**src/rtl/rr_addr_encoder.sv**
```systemverilog
// Round-robin request encoder: picks one of N row requests fairly, presents its
// address under valid/ready, then pulses a one-hot acknowledge for the winner.
module rr_addr_encoder #(
  parameter int N  = 8,
  parameter int AW = 3
) (
  input  logic          clk,
  input  logic          rst_n,
  input  logic [N-1:0]  req,
  output logic [AW-1:0] addr,
  output logic          valid,
  input  logic          ready,
  output logic [N-1:0]  ack,
  output logic          busy
);

  typedef enum logic [1:0] {
    IDLE  = 2'd0,
    GRANT = 2'd1,
    ACK   = 2'd2
  } state_t;

  state_t        state_r;
  logic [AW-1:0] ptr_r;
  logic [AW-1:0] addr_r;
  logic          valid_r;
  logic [N-1:0]  ack_r;
  logic          busy_r;

  // First set request found scanning circularly upward from p.
  function automatic logic [AW-1:0] rr_pick(input logic [N-1:0] r, input logic [AW-1:0] p);
    logic [AW-1:0] pick;
    logic          hit;
    int            idx;
    pick = '0;
    hit  = 1'b0;
    for (int i = 0; i < N; i++) begin
      idx = (int'(p) + i) % N;
      if (!hit && r[idx]) begin
        pick = AW'(idx);
        hit  = 1'b1;
      end
    end
    return pick;
  endfunction

  function automatic logic [N-1:0] onehot(input logic [AW-1:0] a);
    return {{(N-1){1'b0}}, 1'b1} << a;
  endfunction

  // The winner becomes lowest priority; wrap explicitly so non-power-of-two N works.
  function automatic logic [AW-1:0] ptr_after(input logic [AW-1:0] a);
    logic [AW-1:0] nxt;
    if (a == AW'(N - 1)) begin
      nxt = '0;
    end else begin
      nxt = a + AW'(1);
    end
    return nxt;
  endfunction

  // Grant/acknowledge sequencer with all outputs registered.
  always_ff @(posedge clk or negedge rst_n) begin
    if (!rst_n) begin
      state_r <= IDLE;
      ptr_r   <= '0;
      addr_r  <= '0;
      valid_r <= 1'b0;
      ack_r   <= '0;
      busy_r  <= 1'b0;
    end else begin
      case (state_r)
        IDLE: begin
          ack_r <= '0;
          if (|req) begin
            addr_r  <= rr_pick(req, ptr_r);
            valid_r <= 1'b1;
            busy_r  <= 1'b1;
            state_r <= GRANT;
          end else begin
            valid_r <= 1'b0;
            busy_r  <= 1'b0;
          end
        end
        GRANT: begin
          // The grant is committed: req is not looked at until the next IDLE.
          if (valid_r && ready) begin
            valid_r <= 1'b0;
            ack_r   <= onehot(addr_r);
            ptr_r   <= ptr_after(addr_r);
            state_r <= ACK;
          end else begin
            valid_r <= 1'b1;
            ack_r   <= '0;
          end
        end
        ACK: begin
          ack_r   <= '0;
          busy_r  <= 1'b0;
          state_r <= IDLE;
        end
        default: begin
          valid_r <= 1'b0;
          ack_r   <= '0;
          busy_r  <= 1'b0;
          state_r <= IDLE;
        end
      endcase
    end
  end

  assign addr  = addr_r;
  assign valid = valid_r;
  assign ack   = ack_r;
  assign busy  = busy_r;

endmodule

```
**config.mk**
```make
export PLATFORM = asap7
export DESIGN_NAME = rr_addr_encoder
export DESIGN_NICKNAME = d
export VERILOG_FILES = /design/src/rtl/rr_addr_encoder.sv
export SDC_FILE = /design/constraint.sdc
export NUM_CORES = 1
export LEC_CHECK = 0
export ABC_AREA = 1
export BUFFER_PORTS_ARGS = -buffer_cell BUFx2_ASAP7_75t_R
export CAP_MARGIN = 20
export CORE_UTILIZATION = 30
export CORNER = TC
export DETAILED_ROUTE_END_ITERATION = 16
export PLACE_DENSITY_LB_ADDON = 0.08
export SKIP_LAST_GASP = 1
export SYNTH_ARGS = -nofsm -noshare
export SYNTH_HDL_FRONTEND = slang
export SYNTH_SLANG_ARGS = --single-unit
```
**constraint.sdc**
```tcl
# times in ps, capacitances in fF
create_clock -name clk -period 510 [get_ports clk]
set_input_delay 76.5 -clock clk [delete_from_list [all_inputs] [get_ports clk]]
set_output_delay 76.5 -clock clk [all_outputs]
set_load 1 [all_outputs]
```
======== Yosys cells after proc, flatten, opt, wreduce, memory -nomap -nowiden ========
Cells that the tools add are included.
storage, ports and cells
  flip-flop bits (word level) ............. 18
  latch bits .............................. 0
  RAM bits ................................ 0
  memory bits (read-only) ................. 0
  bits of input ports ..................... 11
  output and inout port bits .............. 13
  word-level logic and storage cells ...... 124
  memories kept ........................... 0
cells by class
  add/subtract/negate cells ............... 8
  $mul .................................... 0
  divide/modulo/power cells ............... 0
  magnitude comparators ................... 8
  eq/ne operators ......................... 5
  shift operators ......................... 1
  multiplexer cells ....................... 62
  bitwise logic cells ..................... 7
  reductions and logical operators ........ 27
operator list
  operator               count
  $mux W1                38
  $lt A4 B5 Y1 const B   7
  $mux W3                9
  $bmux W1 S3            8
  $reduce_or A3 Y1       7
  $mux W8                2
  $add A3 B3 Y3 const B  4
  $logic_and A1 B1 Y1    8
  $reduce_or A8 Y1       1
  $shl A1 B3 Y8 const A  1
  $and A1 B1 Y1 const A  7
  $logic_not A1 Y1       7
  $add A3 B1 Y3 const B  2
  $add A3 B2 Y3 const B  2
  $reduce_and A2 Y1      3
  $lt A3 B4 Y1 const B   1
  $mux W2                2
  $ne A2 B2 Y1 const B   2
  $pmux W2 S2            1
  $eq A3 B3 Y1 const B   1
  $pmux W1 S3            1
  $eq A2 B1 Y1 const B   1
  $eq A2 B2 Y1 const B   1
  $logic_not A2 Y1       1
  $pmux W1 S2            1

======== Depth between registers and ports, before layout ========
Gate-level depths: netlist of run 1.
  depth in word-level cells ............... 38
  mapped depth ............................ 15
  depth with buffers taken out ............ 14

======== Worst setup path after synthesis of run 1 ========
OpenSTA, ideal clock, no wires.
  path kind ............................... register -> register
  from .................................... register ptr_r[1]
  to ...................................... register addr_r[0], in the netlist addr[0]
  setup time .............................. 24.0 ps
  arrival ................................. 303.1 ps
  required time ........................... 486.0 ps
  setup slack ............................. 182.8 ps
  cell stages (with the launch flop) ...... 12
  buffers on the path ..................... 1
  period minus slack after synthesis ...... 327.2 ps
  cell sequence ........................... DFFASRHQNx1 > BUFx4f > XNOR2x2 > INVx1 > OAI21x1 > AND2x2 > NAND3x2 > NOR2x2 > OAI21x1 > AO21x1 > NOR2x1 > OAI21x1
between the ends
  word-level cells in the longest chain between the ends .. 38
  elaborated cells between the ends (all ways) .. 73
  classes of those cells .................. add/sub: 7; mux: 52; reduce/logical: 14
RTL lines
  item                                                    line  text
  start, declared                                         24    logic [AW-1:0] ptr_r;
  start signal, assigned                                  90    ptr_r <= ptr_after(addr_r);
  branches (longest 37 deep; another with $add A3 B1 Y3)  -
  $mux W3 *                                               39    if (!hit && r[idx]) begin
  end signal, assigned                                    76    addr_r <= rr_pick(req, ptr_r);
  end, declared                                           25    logic [AW-1:0] addr_r;
Mark *: on every way between the ends. The select of a mux whose other input is x is not followed.
A chain may end at the register's enable or synchronous reset.

======== Final worst setup path of run 1 ========
Same ends and word-level chain as after synthesis.

==> results of run 1 <==
==> final cells by class <==
cell class / instances / area [um^2]
multi-input combinational: 152 / 16.02
timing repair buffer: 25 / 1.852
sequential: 18 / 6.823
clock buffer: 4 / 0.3937
tap: 66 / 1.925
inverter: 28 / 1.327
fill: 433 / 51.70
tie: 18 / 0.7873
==> metal layers <==
layer,global-route usage [%],vias up
M7,0,-
M6,0,0
M5,1.153,0
M4,1.274,18
M3,8.868,53
M2,11.93,969
M1,-,722
==> worst register-to-register path: cells and delay by family, from the launching register on <==
kind            cells  stage delay [ps]
compound gates      4               90
simple gates        3               73
buf+inv             1               20
xor+xnor            1               71
flops               1              125
==> worst paths after layout <==
| kind | depth (start not counted) | from | endpoint |
|---|---|---|---|
| worst max-delay path | 9 | ptr_r[1] | addr[0] |
| worst max register to register | 9 | ptr_r[1] | addr[0] |
| worst min register to register | 1 | addr[2] | addr[2] |
| max in group asynchronous | 1 | rst_n | addr[1] |
| worst min-delay path | 1 | rst_n | valid |
| min in group clk | 3 | ready | state_r[0] |
==> synth_stat cells, types with 3 or more instances <==
cell	instances	area share [%]
NAND2x1_ASAP7_75t_R	27	9.4
BUFx2_ASAP7_75t_R	4	1.2
AND3x1_ASAP7_75t_R	13	4.5
NOR2x1_ASAP7_75t_R	25	8.7
DFFASRHQNx1_ASAP7_75t_R	18	27
AOI21x1_ASAP7_75t_R	16	7.5
INVx3_ASAP7_75t_R	3	0.87
XOR2x2_ASAP7_75t_R	5	3.2
OAI21x1_ASAP7_75t_R	19	8.9
AND2x2_ASAP7_75t_R	12	4.2
OA21x2_ASAP7_75t_R	5	2.0
INVx1_ASAP7_75t_R	24	4.2
AO21x1_ASAP7_75t_R	9	3.1
==> layout by cell type, fill, tap and decap left out, types with 3 or more instances in the layout <==
cell,n
NOR2x1_ASAP7_75t_R,25
OAI21x1_ASAP7_75t_R,19
INVx3_ASAP7_75t_R,3
OA21x2_ASAP7_75t_R,5
BUFx2_ASAP7_75t_R,26
AOI21x1_ASAP7_75t_R,16
AND2x2_ASAP7_75t_R,12
DFFASRHQNx1_ASAP7_75t_R,18
XOR2x2_ASAP7_75t_R,5
TIEHIx1_ASAP7_75t_R,18
AO21x1_ASAP7_75t_R,9
NAND2x1_ASAP7_75t_R,27
INVx1_ASAP7_75t_R,24
AND3x1_ASAP7_75t_R,13
==> per-stage QoR <==
stage / utilization, % / hold slack, ps
after floorplan: - / 55.34
after global placement: 35.55 / 66.60
after detailed placement: 35.55 / 66.65
after CTS: 36.04 / 34.44
after global routing: 36.04 / 34.04
final: 36.04 / 34.24
==> logic make-up after synthesis <==
kind of cell,after synthesis,share of synthesized area (%)
xor+xnor,7,4.485
simple gates,93,36.40
other cells,1,0.1747
buf+inv,35,8.561
flops,18,27.26
compound gates,52,23.12
==> sequential cells by signal (all words and copies together), names as in the netlist <==
register  flops
ptr_r         3
valid         1
addr          3
ack           8
busy          1
state_r       2
==> metrics.log, run 1 <==
[metrics] number of design-rule violations left by the first detailed-router iteration: 45
[metrics] crit path kind: flip-flop to flip-flop
[metrics] number of primary I/O pins: 24
[metrics] total die area: 124.0 um^2
[metrics] overall via count from detail_route: 1762
[metrics] Root Driver: BUFx2_ASAP7_75t_R
[metrics] max-cap check violation count: 0
[metrics] Buffers on Ports: 23
[metrics] count of H-tree levels built during CTS: 1
[metrics] worst-skew pair later-pin latency: 46 ps
[metrics] maximum root-to-sink buffer count: 2
[metrics] final instance count without filler cells: 311
[metrics] final wirelength: 464 um
[metrics] final weighted congestion in routability-driven placement: 0.5426
[metrics] Final Cell Area: 29.13 um^2
[metrics] net count reported at finish: 257
[metrics] first-pass iteration count of the detailed router: 2
[metrics] setup slack of the worst register-to-register path: 115 ps
[metrics] final antenna-violating net count: 0
[metrics] final count of negative-setup-slack endpoints: 0
[metrics] drt via density: 5.666
[metrics] post-place setup slack: 115.8 ps
[metrics] most used flip-flop cell after synthesis: DFFASRHQNx1_ASAP7_75t_R
[metrics] Max stage delay cell, worst path: DFFASRHQNx1_ASAP7_75t_R
[metrics] starting density of the core: 30.97%
[metrics] part of the Yosys area used for sequential elements: 27.26%
[metrics] wire length of the first global-routing pass: 769 um
[metrics] setup tns final: 0 ps
[metrics] element type at the critical path end: flip-flop
[metrics] Synth Cell Area: 25.03 um^2
[metrics] M3 wire len: 218 um
[metrics] tightest slew margin relative to the limit: 52.70%
[metrics] post-cts repair resize count: 0
[metrics] clock sink total: 18
[metrics] Mapped Avg Cell Area: 0.1215 um^2
[metrics] DRC violation count after routing: 0
[metrics] worst hold path class: input port to async pin
[metrics] TritonCTS buffer count: 3
[metrics] Period minus WS final: 395.0 ps
[metrics] clock-pin slew on the worst setup and hold paths: 30 ps
[metrics] maximum number of pins on one net before global-route repair: 19
[metrics] number of cells produced by synthesis: 206
[metrics] arrival time at the worst endpoint: 424 ps
[metrics] number of instances in the placed design: 307
[metrics] number of buffers inserted by post-CTS setup repair: 0
[metrics] warnings from Yosys: 1
[metrics] actual slew at the worst max-slew pin: 151.3 ps
[metrics] Worst Skew: 4.075 ps
[metrics] flops & latches, synth: 18
[metrics] Top delay family on crit path: flip-flops
[metrics] endpoint required time on the critical path: 539 ps
[metrics] overall overflow remaining after global route: 0
[metrics] die boundary height: 11.13 um
[metrics] post-synthesis cell type count: 33
[metrics] post-route worst setup slack: 115.0 ps
[metrics] width of the die: 11.13 um
[metrics] share of async-settable or async-resettable flops after synthesis: 100.0%
[metrics] CTS tree: built
[metrics] max-slew violation count: 0
[metrics] HPWL after DPL: 396 um
[metrics] Max stage delay on crit path: 125 ps
[metrics] cts hold-fix bufs: 0
[metrics] maximum clock frequency: 2532 MHz
[metrics] CP dominant cell by count: OAI21x1_ASAP7_75t_R
[metrics] buffers plus inverters on the worst setup path: 1
[metrics] outcome: finished, final reports clean
[metrics] number of standard-cell rows in the floorplan: 33
[metrics] post-detailed-placement cell area: 28.74 um^2
[metrics] standard cell core area: 80.83 um^2
[metrics] final hold violation count: 0
[metrics] M4 Routed Length: 21 um
[metrics] startpoint types: flip-flop
[metrics] M2 wire length: 210 um
[metrics] setup repair after global routing missed its margin: false
[metrics] final critical-path share of the clock period: 77.44%
[metrics] aggregate global-route resource usage: 4.774%
[metrics] CP cell instances: XNOR2x2 -> OA21x2 -> AOI21x1 -> OAI21x1 -> INVx3 -> NOR3x2 -> AND3x2 -> NOR2x1 -> OAI21x1
[metrics] via count of the first global-routing pass: 1668
[metrics] routed wirelength normalized by instance count: 1.492 um
[metrics] top routing layer in use: M5
[metrics] highest fanout seen on the critical path: 13
[metrics] layout overhead on the synthesized area: 16.36%
[metrics] fraction of final layout cells sized beyond drive strength 1: 26.94%
[metrics] diode count: 0
Power of run 1 is left out: the tool's default activity adds up to more than one toggle a clock period on the data nets, which glitch-free logic cannot reach.
==> run 2, diff against run 1 <==
--- a/config.mk
+++ b/config.mk
@@ -5,7 +5,7 @@
 export SDC_FILE = /design/constraint.sdc
 export NUM_CORES = 1
 export LEC_CHECK = 0
-export ABC_AREA = 1
+export ABC_AREA = 0
 export BUFFER_PORTS_ARGS = -buffer_cell BUFx2_ASAP7_75t_R
 export CAP_MARGIN = 20
 export CORE_UTILIZATION = 30
==> constraint.sdc (replaced) <==
# times in ps, capacitances in fF
create_clock -name clk -period 375 [get_ports clk]
set_input_delay 56.25 -clock clk [delete_from_list [all_inputs] [get_ports clk]]
set_output_delay 56.25 -clock clk [all_outputs]
set_load 1 [all_outputs]
==> run 2 against run 1 <==
  * Global-route usage increased by 0.14 points
  * Routed wire length increased by 6.7%
  * Final cell count decreased by 4.5%
  * Critical path depth decreased by 1
  * Die area decreased by 2.8%
  * Clock-buffer cell count unchanged
  * Fmax increased by 13%
  * Register-to-register slack got worse by 89 ps
  * Area after synthesis decreased by 3.4%
  * Largest cell class unchanged
==> metrics.log, run 2 <==
[metrics] warnings from Yosys: 1 (unchanged)
[metrics] Final Cell Area: 28.47 um^2 (-2.3%)
[metrics] standard cell core area: 76.98 um^2 (-4.8%)
[metrics] outcome: finished, final reports clean
[metrics] register cell area after layout: 6.823 um^2 (unchanged)
[metrics] number of cells produced by synthesis: 193 (-6.3%)
[metrics] share of async-settable or async-resettable flops after synthesis: 100.0% (unchanged)
[metrics] Top delay family on crit path: simple AND/OR/NAND/NOR gates
[metrics] die boundary height: 10.98 um (-1.4%)
[metrics] part of the Yosys area used for sequential elements: 28.21% (+0.95 points)
[metrics] post-detailed-placement cell area: 28.08 um^2 (-2.3%)
[metrics] Buffers on Ports: 23 (unchanged)
[metrics] first-pass iteration count of the detailed router: 2 (unchanged)
[metrics] portion of total power attributed to combinational logic: 80.0%
[metrics] CP dominant cell by count: OA211x2_ASAP7_75t_R
[metrics] clock-pin slew on the worst setup and hold paths: 29 ps (about the same)
[metrics] worst hold path class: input port to async pin
[metrics] final instance count without filler cells: 297 (-4.5%)
[metrics] diode count: 0 (unchanged)
[metrics] CP cell instances: BUFx6f -> NAND2x1 -> OA211x2 -> OR3x1 -> AND4x2 -> AND2x4 -> OA211x2 -> OA31x2
[metrics] leading post-synthesis cells by instance count: INVx1_ASAP7_75t_R (27), OA211x2_ASAP7_75t_R (21), DFFASRHQNx1_ASAP7_75t_R (18)
[metrics] maximum clock frequency: 2866 MHz (+13%)
[metrics] maximum root-to-sink buffer count: 2 (unchanged)
[metrics] Internal Power: 336.4 uW
[metrics] post-place setup slack: 31.97 ps (-83.78 ps)
[metrics] Mapped Avg Cell Area: 0.1253 um^2 (+3.1%)
[metrics] Synth Cell Area: 24.19 um^2 (-3.4%)
[metrics] drt via density: 6.168 (+8.9%)
[metrics] post-cts repair resize count: 0 (unchanged)
[metrics] tightest slew margin relative to the limit: 66.10% (+13 points)
[metrics] total net switching power: 297.0 uW
[metrics] max-slew violation count: 0 (unchanged)
[metrics] number of instances in the placed design: 293 (-4.6%)
[metrics] Critical R2R Launch: ptr_r[1]
[metrics] top-area cell type share of the netlist area: 28.21% (+0.95 points)
[metrics] max-cap check violation count: 0 (unchanged)
[metrics] setup tns final: 0 ps (unchanged)
[metrics] Max stage delay cell, worst path: DFFASRHQNx1_ASAP7_75t_R
[metrics] cts hold-fix bufs: 0 (unchanged)
[metrics] count of H-tree levels built during CTS: 1 (unchanged)
[metrics] hold_ws: 14.75 ps (-19.49 ps)
[metrics] post-synthesis cell type count: 36 (+9.1%)
[metrics] worst-skew pair later-pin latency: 45 ps (about the same)
[metrics] Worst Skew: 4.106 ps (+0.03163 ps)
[metrics] Crit Reg-Reg Endpoint: addr[1]
[metrics] fraction of final layout cells sized beyond drive strength 1: 38.63% (+12 points)
[metrics] most common cell in the synthesized netlist: INVx1_ASAP7_75t_R
[metrics] VDD IR max: 3558 uV
[metrics] share of total power in the clock network: 5.4%
[metrics] number of standard-cell rows in the floorplan: 32 (-3.0%)
[metrics] most common library cell in the layout ignoring fill and taps: INVx1_ASAP7_75t_R
[metrics] sequential group share of total power: 14.7%
[metrics] DRC violation count after routing: 0 (unchanged)
[metrics] post-route worst setup slack: 26.07 ps (-88.97 ps)
[metrics] aggregate global-route resource usage: 4.911% (+0.14 points)
[metrics] highest fanout seen on the critical path: 35 (+22)
[metrics] HPWL after DPL: 407.1 um (+2.8%)
[metrics] Max stage delay on crit path: 73 ps (-52 ps)
[metrics] CTS tree: built
[metrics] most used flip-flop cell after synthesis: DFFASRHQNx1_ASAP7_75t_R
[metrics] leakage power: 18.59 nW
[metrics] arrival time at the worst endpoint: 378 ps (-45 ps)
[metrics] buffers plus inverters on the worst setup path: 1 (unchanged)
[metrics] number of flip-flops under the largest register name: 8 (unchanged)
[metrics] layout overhead on the synthesized area: 17.72%
[metrics] power density relative to cell area: 22240 nW/um^2
[metrics] element type at the critical path end: flip-flop
[metrics] final antenna-violating net count: 0 (unchanged)
[metrics] setup slack of the worst register-to-register path: 26 ps (-89 ps)
[metrics] number of cells traversed by the worst register-to-register path: 8 (-1)
[metrics] commonest cells after routing, fill and taps aside: INVx1_ASAP7_75t_R (27), BUFx2_ASAP7_75t_R (26), OA211x2_ASAP7_75t_R (21), DFFASRHQNx1_ASAP7_75t_R (18), TIEHIx1_ASAP7_75t_R (18)
[metrics] actual slew at the worst max-slew pin: 108.5 ps (-42.85 ps)
[metrics] FILL cells: 409 (-5.5%)
[metrics] starting density of the core: 31.42% (+0.45 points)
[metrics] width of the die: 10.98 um (-1.4%)
[metrics] area of the multi-input gates: 15.19 um^2 (-5.2%)
[metrics] number of primary I/O pins: 24 (unchanged)
[metrics] routed wirelength normalized by instance count: 1.667 um (+12%)
[metrics] number of buffers inserted by post-CTS setup repair: 0 (unchanged)
[metrics] final wirelength: 495 um (+6.7%)
[metrics] overall via count from detail_route: 1832 (+4.0%)
[metrics] most area-hungry cell type in the Yosys netlist: DFFASRHQNx1_ASAP7_75t_R
[metrics] final hold violation count: 0 (unchanged)
[metrics] net count reported at finish: 245 (-4.7%)
[metrics] crit path kind: flip-flop to flip-flop
[metrics] endpoint required time on the critical path: 404 ps (-134 ps)
[metrics] final critical-path share of the clock period: 93.05% (+16 points)
[metrics] wire length of the first global-routing pass: 783 um (+1.8%)
[metrics] clock sink total: 18 (unchanged)
[metrics] total die area: 120.5 um^2 (-2.8%)
[metrics] leading cell types by total area after synthesis: DFFASRHQNx1_ASAP7_75t_R (28%), OA211x2_ASAP7_75t_R (10%), OR3x1_ASAP7_75t_R (5.1%)
[metrics] overall overflow remaining after global route: 0 (unchanged)
[metrics] setup repair after global routing missed its margin: false
[metrics] switching part of the total power: 46.89%
[metrics] TritonCTS buffer count: 3 (unchanged)
[metrics] flops & latches, synth: 18 (unchanged)
[metrics] final weighted congestion in routability-driven placement: 0.5781 (+6.5%)
[metrics] Period minus WS final: 348.9 ps (-46.03 ps)
[metrics] logic depth of the worst path, buffers included: 8 (-1)
[metrics] maximum number of pins on one net before global-route repair: 36 (+17)
[metrics] startpoint types: flip-flop
[metrics] number of design-rule violations left by the first detailed-router iteration: 74 (+64%)
[metrics] final count of negative-setup-slack endpoints: 0 (unchanged)
[metrics] via count of the first global-routing pass: 1721 (+3.2%)
[metrics] Root Driver: BUFx2_ASAP7_75t_R
-- run 2: cell count changes in the layout (fill, tap and decap cells not counted), sizes merged, moves of 5 or more --
cell and delta:
OA211 +20, NOR2 -18, NAND2 -15, OAI21 -15
OR3 +12, AOI21 -11, AND3 -5
-- run 2: per-stage QoR --
step / total power, mW / util [%]
after floorplan: 0.5467 / -
after global placement: 0.6087 / 36.48
after detailed placement: 0.6027 / 36.48
after CTS: 0.6364 / 36.99
after global routing: 0.6610 / 36.99
final: 0.6334 / 36.99
-- run 2: logic make-up (layout without fill, tap and decap cells) --
| group | after synthesis | count (layout) | share of synthesized area [%] |
|---|---|---|---|
| XOR/XNOR | 7 | 7 | 4.641 |
| AO/OA/AOI/OAI | 61 | 61 | 30.80 |
| buffers and inverters | 36 | 59 | 8.800 |
| other | 1 | 18 | 0.1808 |
| AND/OR/NAND/NOR | 70 | 70 | 27.37 |
| flip-flops | 18 | 18 | 28.21 |
-- run 2: cell type report --
class                           count  share of cell area (%)
Tap cell                           64                   6.554
Clock buffer                        4                   1.382
Sequential cell                    18                   23.96
Tie cell                           18                   2.765
Timing Repair Buffer               28                   7.834
Multi-Input combinational cell    138                   53.35
Inverter                           27                   4.147
-- run 2: routing by layer --
| layer | GRT usage, % | wire length [um] | vias to the layer above | part of all wire (%) |
|---|---|---|---|---|
| M1 | - | - | 741 | - |
| M3 | 9.970 | 242 | 72 | 49 |
| M6 | 0 | 0 | 0 | 0 |
| M2 | 11.06 | 208 | 1001 | 42 |
| M4 | 1.487 | 26 | 18 | 5.3 |
| M5 | 1.303 | 18 | 0 | 3.6 |
| M7 | 0 | 0 | - | 0 |
-- run 2: power by group through the flow --
stage | registers, mW | logic, mW | clock network, mW
after floorplan | 0.0915 | 0.455 | 0
after global placement | 0.0952 | 0.513 | 0
after detailed placement | 0.0950 | 0.508 | 0
after CTS | 0.0932 | 0.508 | 0.0351
after global routing | 0.0948 | 0.530 | 0.0363
final | 0.0928 | 0.507 | 0.0339
-- run 2: how the worst max path moves through the flow --
stage              end  slack [ps]      from
6_report       addr[1]          26  ptr_r[1]
5_1_grt        addr[1]          19  ptr_r[1]
4_1_cts        addr[1]          27  ptr_r[1]
3_5_place_dp   addr[1]          32  ptr_r[1]
3_3_place_gp   addr[1]          27  ptr_r[1]
2_1_floorplan  addr[1]          61  ptr_r[0]
Power figures use the tool's default switching activity.
